## src/rtl/spi_master_pkg.sv

```systemverilog
`default_nettype none
// ============================================================================
// Module      : spi_master_pkg
// Description : Shared definitions for the SPI memory master: frame geometry,
//               FSM state encoding and the frame-assembly helper.
// Contents    : FRAME_BITS, ADDR_BITS, DATA_BITS, spi_state_e, build_frame()
// Revision    : 1.0 - initial release
// ============================================================================
package spi_master_pkg;

    localparam int FRAME_BITS = 16;
    localparam int ADDR_BITS  = 7;
    localparam int DATA_BITS  = 8;

    typedef enum logic [2:0] {
        ST_IDLE    = 3'd0,
        ST_SETUP   = 3'd1,
        ST_SCLK_HI = 3'd2,
        ST_SCLK_LO = 3'd3,
        ST_TAIL    = 3'd4,
        ST_GAP     = 3'd5
    } spi_state_e;

    // Command byte {addr, rw} followed by the write data, or by zeros for a
    // read so the memory sees a quiet line while it drives miso.
    function automatic logic [FRAME_BITS-1:0] build_frame(
        input logic [ADDR_BITS-1:0] addr,
        input logic                 rw,
        input logic [DATA_BITS-1:0] wdata
    );
        return {addr, rw, (rw ? {DATA_BITS{1'b0}} : wdata)};
    endfunction

endpackage : spi_master_pkg
`default_nettype wire

```

## src/rtl/sclk_divider.sv

```systemverilog
`default_nettype none
// ============================================================================
// Module      : sclk_divider
// Description : Phase timer for the SPI master. Counts HALF_PERIOD cycles per
//               phase (2*HALF_PERIOD when i_long_phase is set) and flags the
//               last cycle of the phase. Restarts from zero on i_restart.
// Ports       : clk, rst          - clock / synchronous active-high reset
//               i_enable          - timer runs only while a frame is active
//               i_restart         - the FSM changes state this cycle
//               i_long_phase      - current phase is double length
//               o_phase_end       - last cycle of the current phase
// Revision    : 1.0 - initial release
// ============================================================================
module sclk_divider #(
    parameter int HALF_PERIOD = 50
) (
    input  logic clk,
    input  logic rst,
    input  logic i_enable,
    input  logic i_restart,
    input  logic i_long_phase,
    output logic o_phase_end
);

    localparam int c_cnt_w = $clog2(2 * HALF_PERIOD);
    localparam logic [c_cnt_w-1:0] c_short_last = c_cnt_w'(HALF_PERIOD - 1);
    localparam logic [c_cnt_w-1:0] c_long_last  = c_cnt_w'(2 * HALF_PERIOD - 1);
    localparam logic [c_cnt_w-1:0] c_one        = c_cnt_w'(1);

    logic [c_cnt_w-1:0] r_cnt;

    // Counter value 0 is always the first cycle of a phase, because the
    // restart pulse coincides with the edge that enters the new state.
    always_ff @(posedge clk) begin
        if (rst || !i_enable || i_restart) begin
            r_cnt <= '0;
        end else begin
            r_cnt <= r_cnt + c_one;
        end
    end

    assign o_phase_end = i_enable &&
                         (r_cnt == (i_long_phase ? c_long_last : c_short_last));

endmodule : sclk_divider
`default_nettype wire

```

## src/rtl/spi_master.sv

```systemverilog
`default_nettype none
// ============================================================================
// Module      : spi_master
// Description : SPI mode-0 master for a word-addressed serial memory. Sends a
//               16-bit frame {addr, rw, wdata|0} MSB first, captures the read
//               byte from miso, then holds cs high for a 2*HALF_PERIOD gap.
// Ports       : clk, reset        - clock / synchronous active-high reset
//               start, rw, addr, wdata - request, latched when accepted in IDLE
//               busy, done        - transaction in flight / end-of-frame pulse
//               rdata             - last byte read, held between reads
//               sclk_pin, cs_pin, mosi_pin, miso_pin - SPI pins
// Revision    : 1.0 - initial release
// ============================================================================
module spi_master
    import spi_master_pkg::*;
#(
    parameter int HALF_PERIOD = 50   // clk cycles per sclk half-period, >= 4
) (
    input  logic                 clk,
    input  logic                 reset,
    input  logic                 start,
    input  logic                 rw,
    input  logic [ADDR_BITS-1:0] addr,
    input  logic [DATA_BITS-1:0] wdata,
    output logic                 busy,
    output logic                 done,
    output logic [DATA_BITS-1:0] rdata,
    output logic                 sclk_pin,
    output logic                 cs_pin,
    output logic                 mosi_pin,
    input  logic                 miso_pin
);

    localparam logic [3:0] c_last_bit  = 4'(FRAME_BITS - 1);
    localparam logic [3:0] c_first_rd  = 4'(FRAME_BITS - DATA_BITS);

    spi_state_e              r_state;
    spi_state_e              w_state_next;
    logic [FRAME_BITS-1:0]   r_frame;
    logic [3:0]              r_bit_cnt;
    logic                    r_rw;
    logic [DATA_BITS-1:0]    r_cap;
    logic [DATA_BITS-1:0]    r_rdata;
    logic                    r_done;

    logic w_phase_end;
    logic w_accept;
    logic w_restart;
    logic w_enable;
    logic w_long_phase;
    logic w_hi_end;
    logic w_sample;
    logic w_in_frame;

    // The done cycle is spent in IDLE; blocking acceptance there keeps a start
    // that coincides with done from launching a new frame.
    assign w_accept     = (r_state == ST_IDLE) && start && !r_done;
    assign w_enable     = (r_state != ST_IDLE);
    assign w_long_phase = (r_state == ST_GAP);
    assign w_restart    = (w_state_next != r_state);
    assign w_hi_end     = (r_state == ST_SCLK_HI) && w_phase_end;

    // During the low phase that precedes rising edge k the bit counter holds
    // k-1, so counts 8..15 select the low phases before edges 9..16.
    assign w_sample = r_rw && (r_state == ST_SCLK_LO) && w_phase_end &&
                      (r_bit_cnt >= c_first_rd);

    sclk_divider #(
        .HALF_PERIOD (HALF_PERIOD)
    ) u_sclk_divider (
        .clk          (clk),
        .rst          (reset),
        .i_enable     (w_enable),
        .i_restart    (w_restart),
        .i_long_phase (w_long_phase),
        .o_phase_end  (w_phase_end)
    );

    // ---------------------------------------------------------------- FSM
    always_ff @(posedge clk) begin
        if (reset) begin
            r_state <= ST_IDLE;
        end else begin
            r_state <= w_state_next;
        end
    end

    always_comb begin
        w_state_next = r_state;
        case (r_state)
            ST_IDLE:    if (w_accept)    w_state_next = ST_SETUP;
            ST_SETUP:   if (w_phase_end) w_state_next = ST_SCLK_HI;
            ST_SCLK_HI: if (w_phase_end) w_state_next = (r_bit_cnt == c_last_bit) ?
                                                        ST_TAIL : ST_SCLK_LO;
            ST_SCLK_LO: if (w_phase_end) w_state_next = ST_SCLK_HI;
            ST_TAIL:    if (w_phase_end) w_state_next = ST_GAP;
            ST_GAP:     if (w_phase_end) w_state_next = ST_IDLE;
            default:                     w_state_next = ST_IDLE;
        endcase
    end

    // ----------------------------------------------------------- datapath
    always_ff @(posedge clk) begin
        if (reset) begin
            r_frame   <= '0;
            r_bit_cnt <= '0;
            r_rw      <= 1'b0;
            r_cap     <= '0;
            r_rdata   <= '0;
            r_done    <= 1'b0;
        end else begin
            r_done <= (r_state == ST_GAP) && w_phase_end;

            if (w_accept) begin
                r_frame   <= build_frame(addr, rw, wdata);
                r_rw      <= rw;
                r_bit_cnt <= '0;
                r_cap     <= '0;
            end

            // Leaving a high phase: the next bit appears on mosi in the
            // first cycle of the following low phase. The last high phase
            // leaves the counter at 15 so it never wraps.
            if (w_hi_end && (r_bit_cnt != c_last_bit)) begin
                r_bit_cnt <= r_bit_cnt + 4'd1;
                r_frame   <= {r_frame[FRAME_BITS-2:0], 1'b0};
            end

            if (w_sample) begin
                r_cap <= {r_cap[DATA_BITS-2:0], miso_pin};
            end

            if ((r_state == ST_GAP) && w_phase_end && r_rw) begin
                r_rdata <= r_cap;
            end
        end
    end

    // ------------------------------------------------------------ outputs
    assign w_in_frame = (r_state == ST_SETUP) || (r_state == ST_SCLK_HI) ||
                        (r_state == ST_SCLK_LO);

    assign busy     = (r_state != ST_IDLE);
    assign done     = r_done;
    assign rdata    = r_rdata;
    assign sclk_pin = (r_state == ST_SCLK_HI);
    assign cs_pin   = !(w_in_frame || (r_state == ST_TAIL));
    assign mosi_pin = w_in_frame ? r_frame[FRAME_BITS-1] : 1'b0;

endmodule : spi_master
`default_nettype wire

```

## config.mk

```make
export PLATFORM = ihp-sg13g2
export DESIGN_NAME = spi_master
export DESIGN_NICKNAME = d
export VERILOG_FILES = /design/src/rtl/spi_master_pkg.sv /design/src/rtl/sclk_divider.sv /design/src/rtl/spi_master.sv
export SDC_FILE = /design/constraint.sdc
export NUM_CORES = 1
export LEC_CHECK = 0
export ABC_AREA = 1
export BUFFER_PORTS_ARGS = -buffer_cell sg13g2_buf_2
export CAP_MARGIN = 20
export CORE_UTILIZATION = 40
export DETAILED_ROUTE_END_ITERATION = 7
export GPL_TIMING_DRIVEN = 1
export SLEW_MARGIN = 40
export SYNTH_ARGS = -nofsm -noshare
export SYNTH_HDL_FRONTEND = slang
export SYNTH_SLANG_ARGS = --single-unit
```

## constraint.sdc

```tcl
create_clock -name clk -period 1.35 [get_ports clk]
set_input_delay 0.2025 -clock clk [delete_from_list [all_inputs] [get_ports clk]]
set_output_delay 0.2025 -clock clk [all_outputs]
set_load 0.01 [all_outputs]
```

==> metrics.cfg <==
[logic_synthesis]
yosysUniqueCellTypes=27
ys_ff_latch=48
synth-seq-area-share_pct=55.1
syn_area_um2=4270
syn_area_per_cell_um2=16.3
netlist_instances=262
yosysWarnings=1

[outcome]
outcome=finished, final reports clean

[timing]
finClkSkew_ps=5.85
finalHoldViolCount=0
fin_crit_ps=1310
slew_violations=0
setup_viol=0
slew_headroom_pct=91.6
drv_fanout=0
finalCritPeriodShare_pct=96.7
tightest_slew_ps=212
fmax_ghz=0.766

[place]
hpwl_um=5380
placed_area_um2=4950
gp_congestion=0.484
port_buffers=32

[power]
power.total_uw=2680
power.density_nw_per_um2=509
peakVddDrop_mv=7.51
p_leak_uw=0.317

[layout]
drive_gt1_share_pct=22.2
utilization_pct=52.1
n_antenna_cell=0
finalInstanceArea_um2=5260
final_common_cell=tiehi
syn_to_final_growth_pct=23.4
final_cell_mix=tiehi, dfrbpq_1, buf_2
fin_nets=392

[floorplanning]
rows=26
die-width_um=138
io-pin-count=33
die_y_um=138
start_util_pct=42.3
fp.dieArea_um2=19100
core-area_um2=10100
well_tap_count=0

[worst_setup_path]
cp.required_ps=1450
cp_slowest_cell=dfrbpq_2
critPathMaxStageDelay_ps=210
arrival_ps=1410
rrSetupSlack_ps=40
critPathCaptureType=flip-flop
crit_type=reg2reg
rr_startpoint=r_state[1]
cp_cell_sequence=buf_1 -> nand2_2 -> nor2_1 -> nand4_1 -> buf_2 -> buf_2 -> nand4_1 -> nand2_2 -> buf_8 -> nor3_1
cp-start-kind=flip-flop
crit_fanout=7
r2r_end=u_sclk_divider.r_cnt[0]
r2r_cells=10

[routing]
ant_nets=0
drt-total-wl_um=7290
num_vias=1992
avgViaCountPerCell=5.38
drtIter0Drc=141
drtPass1Iterations=4
avgRoutedWirePerCell_um=19.7
drcViolationCount=0

[global_route]
gr-usage-all-layers_pct=5.26
grt_max_degree=9
grt_pass1_wl_um=11400
antenna_found_initial=0
grt_pass1_vias=1962
grt_remaining_overflow=0

[min_path]
hold-path-cell-count=2
hold_start=reset
hold_path_class=in2reg
holdPathEnd=r_cap[4]

[clock_tree]
htreeDepth=3
path_clk_slew_ps=50
clkLatencyLatePin_ps=230
cts_tree=done
cts_hold_buf=0
clock_path_buffers=2
cts_root_buf=buf_4
cts_made_buffers=9
clock-sinks=48

[flow_run]
cap_violations=0

-- where the power goes --
group	total, uW	switching (uW)	internal [uW]
Combinational	157	95.9	61.4
Sequential	1970	12.7	1960
Clock	549	303	245
-- cell type report --
cell class | count | area, um^2
clock buffer | 9 | 131
fill | 613 | 4830
inverter | 23 | 132
multi-input combinational | 178 | 1710
sequential | 48 | 2360
tie | 48 | 348
timing repair buffer | 64 | 582
-- state kept, by name (all words and copies together) (netlist names) --
signal and flops:
r_rw 1, done 1, r_cap 8, r_state 3, r_frame 16, rdata 8
u_sclk_divider.r_cnt 7, r_bit_cnt 4
-- logic make-up (layout without fill, tap and decap cells) --
family	Yosys count	count (layout)	synth area share (%)
DFF	48	48	55.1
xor gates and xnor gates	7	7	2.38
and+or+nand+nor	105	105	21.0
AOI/OAI and AO/OA	66	66	15.0
other	1	48	0.170
buffers and inverters	35	96	6.34
-- cell usage after synthesis --
| cell type | n | area (um^2) |
|---|---|---|
| a21o_1 | 1 | 12.7 |
| a21oi_1 | 38 | 345 |
| a221oi_1 | 1 | 14.5 |
| a22oi_1 | 17 | 184 |
| and2_1 | 1 | 9.07 |
| buf_1 | 6 | 43.5 |
| buf_2 | 2 | 18.1 |
| buf_4 | 2 | 29.0 |
| buf_8 | 2 | 47.2 |
| dfrbpq_1 | 48 | 2350 |
| inv_1 | 21 | 114 |
| inv_2 | 1 | 7.26 |
| inv_4 | 1 | 10.9 |
| nand2_1 | 29 | 210 |
| nand2_2 | 4 | 43.5 |
| nand2b_1 | 2 | 18.1 |
| nand3_1 | 15 | 136 |
| nand4_1 | 3 | 32.7 |
| nor2_1 | 22 | 160 |
| nor2_2 | 3 | 32.7 |
| nor2b_1 | 9 | 81.6 |
| nor2b_2 | 1 | 12.7 |
| nor3_1 | 14 | 127 |
| nor3_2 | 2 | 32.7 |
| o21ai_1 | 9 | 81.6 |
| tiehi | 1 | 7.26 |
| xnor2_1 | 7 | 102 |
-- worst max-delay path: cells and delay by family, from the launching register on --
kind	cells	cell delay, ps
DFF	1	210
buffers and inverters	4	450
and+or+nand+nor	6	540
-- through the flow --
| step | TNS [ps] | hold slack [ps] | setup slack (ps) | instances |
|---|---|---|---|---|
| after global routing | -362 | 132 | -46.2 | 370 |
| final | 0 | 149 | 44.0 | 370 |
| after floorplan | 0 | 275 | 199 | 309 |
| after detailed placement | 0 | 278 | 22.0 | 353 |
| after global placement | 0 | 276 | 13.3 | 353 |
| after CTS | 0 | 137 | 5.63 | 362 |
-- worst max-delay path by stage --
stage	to	startpoint	slack, ps	depth (start not counted)
3_5_place_dp	u_sclk_divider.r_cnt[3]	r_state[0]	20	9
2_1_floorplan	r_frame[2]	r_state[2]	200	10
4_1_cts	u_sclk_divider.r_cnt[3]	r_state[0]	6	9
6_report	u_sclk_divider.r_cnt[0]	r_state[1]	40	10
3_3_place_gp	u_sclk_divider.r_cnt[3]	r_state[0]	10	9
5_1_grt	u_sclk_divider.r_cnt[3]	u_sclk_divider.r_cnt[5]	-50	10
-- what timing repair did --
item	4_1_cts	5_1_grt
setup buffers	0	8
gates resized for setup	0	26
pin swaps	1	4
setup endpoints to repair	1	41
-- per-layer routing --
metal	GRT usage [%]	up-vias	routed length (um)
Metal5	0	-	0
Metal4	0.146	0	275
Metal3	8.52	45	3210
Metal2	12.9	855	3810
Metal1	-	1092	-
Power figures use the tool's default switching activity.
